==> src/rtl/input_write_arbiter.sv <==
// Two-requester round-robin burst arbiter feeding the 32-bit input FIFO write
// port. Each grant lasts up to BURST_LEN words and holds while the FIFO
// reports almost-full. The write toward the FIFO is registered, and a running
// count of committed words is kept.
module input_write_arbiter #(
  parameter int BURST_LEN = 8,
  parameter int CNT_W     = 32
) (
  input  logic             ClkxCI,
  input  logic             RstxRI,
  input  logic             Req0ValidxSI,
  input  logic [31:0]      Req0DataxDI,
  output logic             Req0ReadyxSO,
  input  logic             Req1ValidxSI,
  input  logic [31:0]      Req1DataxDI,
  output logic             Req1ReadyxSO,
  input  logic             FifoBusyxSI,
  output logic             FifoWexSO,
  output logic [31:0]      FifoDInxDO,
  output logic [1:0]       GrantxSO,
  output logic [CNT_W-1:0] WordCntxDO
);

  typedef enum logic [1:0] {IDLE = 2'd0, G0 = 2'd1, G1 = 2'd2} state_t;

  // The burst counter reaches this value on the last word of a burst.
  localparam logic [7:0] BURST_LAST = 8'(BURST_LEN - 1);

  state_t      state, state_nxt;
  logic [7:0]  burst_cnt, burst_cnt_nxt;
  logic        last_srv, last_srv_nxt;   // index of the requester served most recently
  logic        xfer;
  logic [31:0] xfer_data;
  logic        own_sel;                  // 1 when the current grant belongs to requester 1
  logic        own_vld, oth_vld;

  // While the FIFO is busy, the current owner stalls but keeps its grant.
  assign Req0ReadyxSO = (state == G0) & ~FifoBusyxSI;
  assign Req1ReadyxSO = (state == G1) & ~FifoBusyxSI;
  assign xfer         = (Req0ReadyxSO & Req0ValidxSI) | (Req1ReadyxSO & Req1ValidxSI);
  assign xfer_data    = (state == G1) ? Req1DataxDI : Req0DataxDI;
  assign GrantxSO     = {state == G1, state == G0};

  assign own_sel = (state == G1);
  assign own_vld = own_sel ? Req1ValidxSI : Req0ValidxSI;
  assign oth_vld = own_sel ? Req0ValidxSI : Req1ValidxSI;

  // Next-state logic: arbitration from IDLE, and burst release with an
  // immediate handover (no idle cycle) while a grant is held.
  always_comb begin
    state_nxt     = state;
    burst_cnt_nxt = burst_cnt;
    last_srv_nxt  = last_srv;
    case (state)
      IDLE: begin
        if (Req0ValidxSI && (!Req1ValidxSI || last_srv)) begin
          state_nxt     = G0;
          last_srv_nxt  = 1'b0;
          burst_cnt_nxt = '0;
        end else if (Req1ValidxSI) begin
          state_nxt     = G1;
          last_srv_nxt  = 1'b1;
          burst_cnt_nxt = '0;
        end
      end
      G0, G1: begin
        if ((xfer && (burst_cnt == BURST_LAST)) || !own_vld) begin
          burst_cnt_nxt = '0;
          if (oth_vld) begin
            state_nxt    = own_sel ? G0 : G1;
            last_srv_nxt = ~own_sel;
          end else if (!own_vld) begin
            state_nxt = IDLE;
          end
          // Otherwise the burst is exhausted but the owner is still valid,
          // so it is regranted with a fresh counter.
        end else if (xfer) begin
          burst_cnt_nxt = burst_cnt + 8'd1;
        end
      end
      default: state_nxt = IDLE;
    endcase
  end

  // Arbitration state registers.
  always_ff @(posedge ClkxCI) begin
    if (RstxRI) begin
      state     <= IDLE;
      burst_cnt <= '0;
      last_srv  <= 1'b1;
    end else begin
      state     <= state_nxt;
      burst_cnt <= burst_cnt_nxt;
      last_srv  <= last_srv_nxt;
    end
  end

  // Registered FIFO write. The data register holds between writes.
  always_ff @(posedge ClkxCI) begin
    if (RstxRI) begin
      FifoWexSO  <= 1'b0;
      FifoDInxDO <= '0;
    end else begin
      FifoWexSO <= xfer;
      if (xfer) FifoDInxDO <= xfer_data;
    end
  end

  // The count advances on each edge where the FIFO commits a word.
  always_ff @(posedge ClkxCI) begin
    if (RstxRI) WordCntxDO <= '0;
    else        WordCntxDO <= WordCntxDO + {{(CNT_W-1){1'b0}}, FifoWexSO};
  end

endmodule

==> config.mk <==
export PLATFORM = ihp-sg13g2
export DESIGN_NAME = input_write_arbiter
export DESIGN_NICKNAME = d
export VERILOG_FILES = /design/src/rtl/input_write_arbiter.sv
export SDC_FILE = /design/constraint.sdc
export NUM_CORES = 1
export LEC_CHECK = 0
export ABC_AREA = 1
export BUFFER_PORTS_ARGS = -buffer_cell sg13g2_buf_2
export CORE_ASPECT_RATIO = 0.75
export CORE_UTILIZATION = 34
export DETAILED_ROUTE_END_ITERATION = 16
export HOLD_SLACK_MARGIN = 0.12
export PLACE_DENSITY = 0.62
export SLEW_MARGIN = 20
export SYNTH_ARGS = -nofsm -noshare
export SYNTH_HDL_FRONTEND = slang
export SYNTH_SLANG_ARGS = --single-unit
export TNS_END_PERCENT = 20
==> constraint.sdc <==
create_clock -name ClkxCI -period 2.7 [get_ports ClkxCI]
set_input_delay 0.405 -clock ClkxCI [delete_from_list [all_inputs] [get_ports ClkxCI]]
set_output_delay 0.405 -clock ClkxCI [all_outputs]
set_load 0.01 [all_outputs]
==> out/results.txt, run 1 <==
Core Area = 0.0190 mm^2
Metal3 GRT Util = 11.2%
Total die area = 0.0311 mm^2
Worst-margin pin slew = 0.324 ns
Most frequent cells in the layout = 139 x buf_2, 76 x dfrbpq_1, 76 x tiehi
Via count = 3538
Gp weighted congestion = 0.579
Antenna violations before repair = 0
Largest stage delay, worst path = 0.21 ns
Max IR drop VDD = 5.09 mV
Post-Syn Instances = 440
First-pass DRT Iterations = 4
# fillers = 1135
Number of synthesized register bits = 76
Failing checks = max-fanout violations
Post-Route WL = 14800 um
Worst Hold End = state[1]
WP buf/inv = 2
Cell mode on critical path = nor3_2
Max Fclk = 426 MHz
Final Hold Viols = 0
Final instance area = 0.00942 mm^2
Clock transition at path regs = 0.03 ns
Slowest-stage cell, CP = nand4_1
Status = complete, but fails checks
Clk_skew = 0.00269 ns
Max Cap Viol = 0
Arrival time worst endpoint = 2.52 ns
Cells on worst reg2reg path = 15
Slew margin rel. = 87.1%
Tap Cells = 0
Most common cell after layout, fill and taps aside = buf_2
Fin cells = 685
IO Count = 138
Tcrit/Tclk final = 87.0%
RSZ-0062 raised after global routing = false
Mean area per synthesized cell = 15.4 um^2
Max-fanout violation count = 1
Vias per std cell = 5.16
CTS Buf Count = 17
Metal4 usage in global routing = 0.322%
Area growth syn-to-layout = 39.1%
DP Area = 0.00861 mm^2
Leak = 651 nW
Clock Latency Late Sink = 0.29 ns
CTS Root Cell = buf_8
Setup TNS Final = 0 ns
Register Area = 0.00372 mm^2
Crit. End Element = flop
Vias in the first global route = 3654
CP top delay family = simple AND/OR/NAND/NOR gates
Hpwl dp = 12200 um
Largest net degree at the start of global routing = 17
Distinct cells, synth = 23
Die span in y = 157 um
Endpoints failing setup = 0
CP max FO = 5
Share of layout cells above drive strength 1 = 24.4%
CTS tree = built
Final hold slack = 0.274 ns
Power Density = 387 mW/mm^2
# diodes = 0
CTS sink cnt = 76
R2r startpoint = FifoWexSO
Core Util, Final = 49.5%
Grt peak-use layer = Metal2
Port Buf Inserts = 137
Period minus WS final = 2.35 ns
Placed insts = 659
Grt Metal2 use = 15.5%
Synth warn = 1
Row count = 31
R2r setup slk = 0.35 ns
Worst reg2reg endpoint = WordCntxDO[31]
Setup CP Type = reg -> reg
First-pass GRT wire length = 23300 um
Footprint of the multi-input gates = 0.00263 mm^2
Hold path depth = 2
Die X = 198 um
Crit path launch type = flop
Critical path required time = 2.87 ns
Register area share after synthesis = 55.0%
Hold Path Class = in -> reg
HP Start = RstxRI
GRT Util Overall = 6.64%
Critical path cell sequence = nand2_2, nor3_2, nand4_1, buf_2, nor3_2, nand4_1, nor3_2, nand4_1, nor3_2, nand4_1, buf_2, nor3_2, nand3_1, nand2b_2, nor2b_2
Cell Area, Synth = 0.00677 mm^2
Clock buffer depth = 2
Drt wl/cell = 21.6 um
DRT iter0 DRCs = 178
Slew Viols, Final = 0
Htree depth = 4
ANT nets after route = 0
DRC = 0
Fin nets = 752
PostCTS Resize Cnt = 0
Gr ovfl total = 0
Starting utilization of the core area = 35.6%
==> layout make-up <==
| cell class | instances | share of cell area (%) |
|---|---|---|
| inverter | 45 | 2.60 |
| tie | 76 | 5.86 |
| timing repair buffer | 172 | 15.9 |
| sequential | 76 | 39.5 |
| multi-input combinational | 295 | 27.9 |
| clock buffer | 17 | 7.96 |
| clock inverter | 4 | 0.231 |
==> per-layer routing <==
layer   up-vias  wire length [um]
Metal1     1935                 -
Metal2     1533              7450
Metal3       70              6820
Metal4        0               528
Metal5        -                 0
==> where the power goes <==
part / internal [mW] / switching (mW)
registers: 1.71 / 0.0519
logic: 0.235 / 0.392
clock network: 0.889 / 0.364
total: 2.84 / 0.808
==> cell families after synthesis <==
family,after synthesis,share of synthesized area (%)
AOI/OAI and AO/OA,116,15.7
buffers and inverters,68,6.08
other,1,0.107
xor gates and xnor gates,1,0.214
and+or+nand+nor,178,22.9
DFF,76,55.0
==> worst register-to-register path: stages, from the launching register on <==
cell	delay [ns]
dfrbpq_1	0.20
nand2_2	0.07
nor3_2	0.13
nand4_1	0.12
buf_2	0.11
nor3_2	0.12
nand4_1	0.20
nor3_2	0.16
nand4_1	0.21
nor3_2	0.19
nand4_1	0.15
buf_2	0.12
nor3_2	0.15
nand3_1	0.15
nand2b_2	0.05
nor2b_2	0.09
==> flip-flops by register name, indices dropped and copies added (netlist names) <==
| register | count |
|---|---|
| FifoDInxDO | 32 |
| FifoWexSO | 1 |
| WordCntxDO | 32 |
| burst_cnt | 8 |
| last_srv | 1 |
| state | 2 |
==> cell usage after synthesis <==
cell	instances	area share [%]
a21o_1	1	0.19
a21oi_1	72	9.6
a22oi_1	3	0.48
and2_1	1	0.13
and3_1	2	0.38
buf_1	23	2.5
dfrbpq_1	76	55
inv_1	45	3.6
nand2_1	28	3.0
nand2_2	2	0.32
nand2b_1	1	0.13
nand2b_2	1	0.21
nand3_1	5	0.67
nand3b_1	1	0.19
nand4_1	6	0.96
nor2_1	52	5.6
nor2b_1	37	5.0
nor2b_2	2	0.38
nor3_1	34	4.6
nor3_2	6	1.4
o21ai_1	40	5.4
tiehi	1	0.11
xnor2_1	1	0.21
==> how the worst max path moves through the flow <==
stage,start,endpoint,slack (ns),cells after the start
floorplan,WordCntxDO[0],WordCntxDO[31],0.62,13
global placement,WordCntxDO[0],WordCntxDO[31],0.31,13
detailed placement,FifoWexSO,WordCntxDO[31],0.19,13
CTS,FifoWexSO,WordCntxDO[31],0.17,13
global route,FifoWexSO,WordCntxDO[31],0.07,15
finish,FifoWexSO,WordCntxDO[31],0.35,15
==> repair_timing <==
action,in CTS,in global routing
hold buffers,0,0
hold endpoints to repair,0,0
setup endpoints to repair,0,4
setup buffers,0,5
==> through the flow <==
step                      total power [mW]  setup WS [ns]
after detailed placement              2.41          0.193
after CTS                             3.68          0.174
after global placement                2.39          0.312
final                                 3.65          0.352
after global routing                  3.82         0.0653
after floorplan                       2.15          0.616
Note: power is estimated with default switching activity, not from simulation.
==> inputs of run 2 (changes only) <==
--- a/config.mk
+++ b/config.mk
@@ -11,6 +11,7 @@
 export CORE_UTILIZATION = 34
 export DETAILED_ROUTE_END_ITERATION = 16
 export HOLD_SLACK_MARGIN = 0.12
+export MAX_ROUTING_LAYER = Metal4
 export PLACE_DENSITY = 0.62
 export SLEW_MARGIN = 20
 export SYNTH_ARGS = -nofsm -noshare
==> out/results.txt, run 2 (same netlist as run 1, synthesis figures left out) <==
Top Registers = FifoDInxDO x32, WordCntxDO x32, burst_cnt x8
Switch share = 22.2% (+0.052 points)
Port Buf Inserts = 137 (unchanged)
Area growth syn-to-layout = 39.1% (unchanged)
CTS Root Cell = buf_8
Metal3 Routed Length = 6840 um (+0.28%)
WL Metal4 = 308 um (-42%)
# fillers = 1135 (unchanged)
Int Pwr = 2.84 mW (about the same)
Hold Path Class = in -> reg
PostCTS Resize Cnt = 0 (unchanged)
Worst-margin pin slew = 0.328 ns (+0.00365 ns)
Max IR drop VDD = 5.08 mV (-0.16%)
Crit. End Element = flop
Max Fclk = 427 MHz (+0.20%)
Net Sw Power = 0.810 mW (+0.30%)
Worst reg2reg endpoint = WordCntxDO[31]
Slew Viols, Final = 0 (unchanged)
Tap Cells = 0 (unchanged)
Row count = 31 (unchanged)
Clock network power share = 34.4% (about the same)
Drt wl/cell = 21.6 um (+0.18%)
Clock Latency Late Sink = 0.29 ns (about the same)
Slew margin rel. = 86.9% (-0.15 points)
ANT nets after route = 0 (unchanged)
CTS sink cnt = 76 (unchanged)
R2r startpoint = FifoWexSO
Cells on worst reg2reg path = 15 (unchanged)
Crit path launch type = flop
DRT iter0 DRCs = 145 (-19%)
Share of layout cells above drive strength 1 = 24.4% (unchanged)
Via count = 3514 (-0.68%)
Fin nets = 752 (unchanged)
Tcrit/Tclk final = 86.8% (-0.17 points)
Largest net degree at the start of global routing = 17 (unchanged)
Hold_buf cts = 0 (unchanged)
Gp weighted congestion = 0.728 (+26%)
Die X = 198 um (unchanged)
DRT Metal2 WL = 7680 um (+3.1%)
Hpwl dp = 12200 um (unchanged)
CP max FO = 5 (unchanged)
RSZ-0062 raised after global routing = false
CTS Buf Count = 17 (unchanged)
Clock buffer depth = 2 (unchanged)
Fin cells = 685 (unchanged)
Core Area = 0.0190 mm^2 (unchanged)
R2r setup slk = 0.36 ns (about the same)
Starting utilization of the core area = 35.6% (unchanged)
Total die area = 0.0311 mm^2 (unchanged)
GRT Util Overall = 9.21% (+2.6 points)
Clock transition at path regs = 0.03 ns (about the same)
Final instance area = 0.00942 mm^2 (unchanged)
Leak = 651 nW (unchanged)
CTS tree = built
Antenna violations before repair = 0 (unchanged)
Comb power frac = 17.3% (about the same)
Setup TNS Final = 0 ns (unchanged)
Slowest-stage cell, CP = nand4_1
Seq pwr share = 48.4% (about the same)
Max Cap Viol = 0 (unchanged)
Vias per std cell = 5.13 (-0.68%)
Die span in y = 157 um (unchanged)
Final Hold Viols = 0 (unchanged)
Largest stage delay, worst path = 0.21 ns (about the same)
Setup CP Type = reg -> reg
Arrival time worst endpoint = 2.51 ns (about the same)
# diodes = 0 (unchanged)
First-pass DRT Iterations = 4 (unchanged)
Gr ovfl total = 0 (unchanged)
Endpoints failing setup = 0 (unchanged)
IO Count = 138 (unchanged)
Cell mode on critical path = nor3_2
DRC = 0 (unchanged)
Most common cell after layout, fill and taps aside = buf_2
Worst Setup EP = WordCntxDO[31]
Power Density = 387 mW/mm^2 (about the same)
Critical path required time = 2.87 ns (about the same)
DP Area = 0.00861 mm^2 (unchanged)
Post-Route WL = 14800 um (+0.18%)
Critical path cell sequence = nand2_2, nor3_2, nand4_1, buf_2, nor3_2, nand4_1, nor3_2, nand4_1, nor3_2, nand4_1, buf_2, nor3_2, nand3_1, nand2b_2, nor2b_2
First-pass GRT wire length = 23300 um (about the same)
Placed insts = 659 (unchanged)
Critical path startpoint = FifoWexSO
Failing checks = max-fanout violations
Top sig layer = Metal4
Vias in the first global route = 3698 (+1.2%)
Period minus WS final = 2.34 ns (-0.00471 ns)
Clk_skew = 0.00367 ns (+0.000984 ns)
Status = complete, but fails checks
Max-fanout violation count = 1 (unchanged)
Htree depth = 4 (unchanged)
Most frequent cells in the layout = 139 x buf_2, 76 x dfrbpq_1, 76 x tiehi
[run 2: cell counts in the layout (fill, tap and decap cells not counted)]
Identical to the previous run, type by type.
[run 2: repair_timing]
| item | in CTS | in global routing |
|---|---|---|
| setup buffers | 0 | 5 |
| setup endpoints to repair | 0 | 4 |
| endpoints found under the hold margin | 0 | 0 |
[run 2: through the flow]
stage | utilization (%) | setup WS (ns) | total power [mW] | hold slack (ns)
4_1_cts | 49.3 | 0.174 | 3.68 | 0.267
2_1_floorplan | - | 0.616 | 2.15 | 0.264
3_5_place_dp | 45.3 | 0.193 | 2.41 | 0.280
6_report | 49.5 | 0.356 | 3.65 | 0.275
3_3_place_gp | 45.3 | 0.312 | 2.39 | 0.279
5_1_grt | 49.5 | 0.0649 | 3.82 | 0.265
[run 2: area by class of cell]
| type | instances | area, um^2 | area share (%) |
|---|---|---|---|
| clock buffers | 17 | 749 | 7.96 |
| clock inverters | 4 | 21.8 | 0.231 |
| inverters | 45 | 245 | 2.60 |
| multi-input cells | 295 | 2630 | 27.9 |
| flip-flops and latches | 76 | 3720 | 39.5 |
| tie cells | 76 | 552 | 5.86 |
| repair buffers | 172 | 1500 | 15.9 |
[run 2: power groups by stage]
stage	clock [mW]	sequential [mW]	combinational, mW
floorplan	0	1.79	0.358
CTS	1.28	1.77	0.630
finish	1.25	1.77	0.630
global route	1.33	1.78	0.709
global placement	0	1.78	0.614
detailed placement	0	1.78	0.628
[run 2: worst min path at each step]
| stage | from | end | slack [ns] | cells past startpoint |
|---|---|---|---|---|
| CTS | RstxRI | state[1] | 0.27 | 2 |
| global placement | burst_cnt[2] | burst_cnt[2] | 0.28 | 2 |
| detailed placement | burst_cnt[7] | burst_cnt[7] | 0.28 | 2 |
| finish | RstxRI | state[1] | 0.28 | 2 |
| floorplan | burst_cnt[7] | burst_cnt[7] | 0.26 | 2 |
| global route | RstxRI | burst_cnt[3] | 0.27 | 2 |
[run 2: per-layer routing]
layer,global-route usage (%),vias to the layer above
Metal1,-,1934
Metal2,15.5,1529
Metal3,11.2,51
Metal4,0.293,0
Metal5,-,-
[run 2: critical path: cells and delay by family, from the launching register on]
family                 cells  cell delay [ns]
DFF                        1             0.20
buffers and inverters      2             0.22
and+or+nand+nor           13             1.80
==> inputs of run 3 (changes only) <==
==> constraint.sdc (replaced) <==
create_clock -name ClkxCI -period 2.94 [get_ports ClkxCI]
set_input_delay 0.441 -clock ClkxCI [delete_from_list [all_inputs] [get_ports ClkxCI]]
set_output_delay 0.441 -clock ClkxCI [all_outputs]
set_load 0.01 [all_outputs]
==> out/results.txt, run 3 (same netlist as run 1, synthesis figures left out) <==
Status = complete, but fails checks
Failing checks = max-fanout violations
Crit path launch type = flop
Hpwl dp = 12100 um (-1.1%)
ANT nets after route = 0 (unchanged)
Antenna violations before repair = 0 (unchanged)
# diodes = 0 (unchanged)
Top Registers = FifoDInxDO x32, WordCntxDO x32, burst_cnt x8
Largest net degree at the start of global routing = 17 (unchanged)
Starting utilization of the core area = 35.6% (unchanged)
Max Cap Viol = 0 (unchanged)
Leak = 646 nW (-0.74%)
Final hold slack = 0.290 ns (+0.0143 ns)
Clock buffer depth = 2 (unchanged)
WP buf/inv = 0 (-2)
DP Area = 0.00862 mm^2 (+0.11%)
CTS Buf Count = 17 (unchanged)
Clk_skew = 0.00650 ns (+0.00283 ns)
CTS sink cnt = 76 (unchanged)
Max-fanout violation count = 1 (unchanged)
Area growth syn-to-layout = 38.7%
Gp weighted congestion = 0.724 (-0.56%)
CTS tree = built
Hold Path Class = reg -> reg
Placed insts = 660 (+0.15%)
CP max FO = 5 (unchanged)
Critical path cell sequence = nand2_2, nor3_2, nand4_1, nor3_2, nand4_1, nor3_2, nand4_1, nor3_2, nand4_1, nor3_2, nand3_1, nand2b_2, nor2b_2
Cell mode on critical path = nor3_2
Via count = 3469 (-1.3%)
Fin cells = 681 (-0.58%)
First-pass DRT Iterations = 4 (unchanged)
Drt wl/cell = 21.5 um (-0.64%)
Gr ovfl total = 0 (unchanged)
Arrival time worst endpoint = 2.62 ns (+0.11 ns)
Most frequent cells in the layout = 138 x buf_2, 76 x dfrbpq_1, 76 x tiehi
Clock transition at path regs = 0.03 ns (about the same)
Row count = 31 (unchanged)
Period minus WS final = 2.45 ns (+0.110 ns)
Share of layout cells above drive strength 1 = 24.4% (about the same)
CTS Root Cell = buf_8
Most common cell after layout, fill and taps aside = buf_2
Setup TNS Final = 0 ns (unchanged)
Port Buf Inserts = 137 (unchanged)
Tcrit/Tclk final = 83.4% (-3.4 points)
First-pass GRT wire length = 22900 um (-1.5%)
Hold_buf cts = 0 (unchanged)
Final instance area = 0.00939 mm^2 (-0.33%)
Worst-margin pin slew = 0.317 ns (-0.0111 ns)
Setup CP Type = reg -> reg
Max Fclk = 408 MHz (-4.5%)
Htree depth = 4 (unchanged)
Critical path required time = 3.11 ns (+0.24 ns)
Register Area = 0.00372 mm^2 (unchanged)
GRT Util Overall = 9.04% (-0.18 points)
DRT iter0 DRCs = 171 (+18%)
Total die area = 0.0311 mm^2 (unchanged)
RSZ-0062 raised after global routing = false
Post-CTS Setup Inserts = 0 (unchanged)
Final Hold Viols = 0 (unchanged)
Post-Route WL = 14600 um (-1.2%)
# fillers = 1164 (+2.6%)
Tap Cells = 0 (unchanged)
Power Density = 357 mW/mm^2 (-7.9%)
Largest stage delay, worst path = 0.25 ns (+0.04 ns)
Core Area = 0.0190 mm^2 (unchanged)
Max IR drop VDD = 5.52 mV (+8.5%)
CP top delay family = simple AND/OR/NAND/NOR gates
Endpoints failing setup = 0 (unchanged)
Footprint of the multi-input gates = 0.00263 mm^2 (unchanged)
Core Util, Final = 49.4% (-0.16 points)
Slew Viols, Final = 0 (unchanged)
Vias in the first global route = 3683 (-0.41%)
Fin nets = 748 (-0.53%)
Die X = 198 um (unchanged)
Slew margin rel. = 87.4% (+0.44 points)
PostCTS Resize Cnt = 0 (unchanged)
Crit. End Element = flop
Vias per std cell = 5.09 (-0.70%)
IO Count = 138 (unchanged)
DRC = 0 (unchanged)
Clock Latency Late Sink = 0.29 ns (about the same)
Die span in y = 157 um (unchanged)
Slowest-stage cell, CP = nand4_1
[run 3: layout make-up]
type | instances | area share (%)
Inverter | 45 | 2.61
Timing Repair Buffer | 168 | 15.7
Clock buffer | 17 | 7.98
Sequential cell | 76 | 39.7
Tie cell | 76 | 5.88
Clock inverter | 4 | 0.232
Multi-Input combinational cell | 295 | 28.0
[run 3: worst reg2reg max path: stages (launching register included)]
cell	delay (ns)
dfrbpq_1	0.20
nand2_2	0.08
nor3_2	0.13
nand4_1	0.20
nor3_2	0.17
nand4_1	0.21
nor3_2	0.16
nand4_1	0.24
nor3_2	0.18
nand4_1	0.25
nor3_2	0.21
nand3_1	0.15
nand2b_2	0.05
nor2b_2	0.09
[run 3: where the power goes]
group	total (mW)	internal [mW]	switching, mW
Sequential	1.62	1.57	0.0498
Clock	1.15	0.817	0.335
Combinational	0.573	0.218	0.355
[run 3: metrics by stage]
step	total power, mW	setup slack, ns
floorplan	1.97	0.856
global placement	2.19	0.556
detailed placement	2.21	0.462
CTS	3.38	0.428
global route	3.50	0.109
finish	3.35	0.487
[run 3: per-layer routing]
metal   wire length (um)  share of wire [%]  GRT usage [%]  up-vias
Metal5                 0                  0              -        -
Metal4               262                1.8          0.205        0
Metal2              7590                 52           15.4     1510
Metal3              6800                 46           10.9       37
Metal1                 -                  -              -     1922
[run 3: worst paths after layout]
path	slack (ns)	endpoint	depth (start not counted)	from
max	0.49	WordCntxDO[31]	13	WordCntxDO[0]
min reg2reg	0.29	burst_cnt[2]	2	burst_cnt[2]
max reg2reg	0.49	WordCntxDO[31]	13	WordCntxDO[0]
min	0.29	burst_cnt[2]	2	burst_cnt[2]
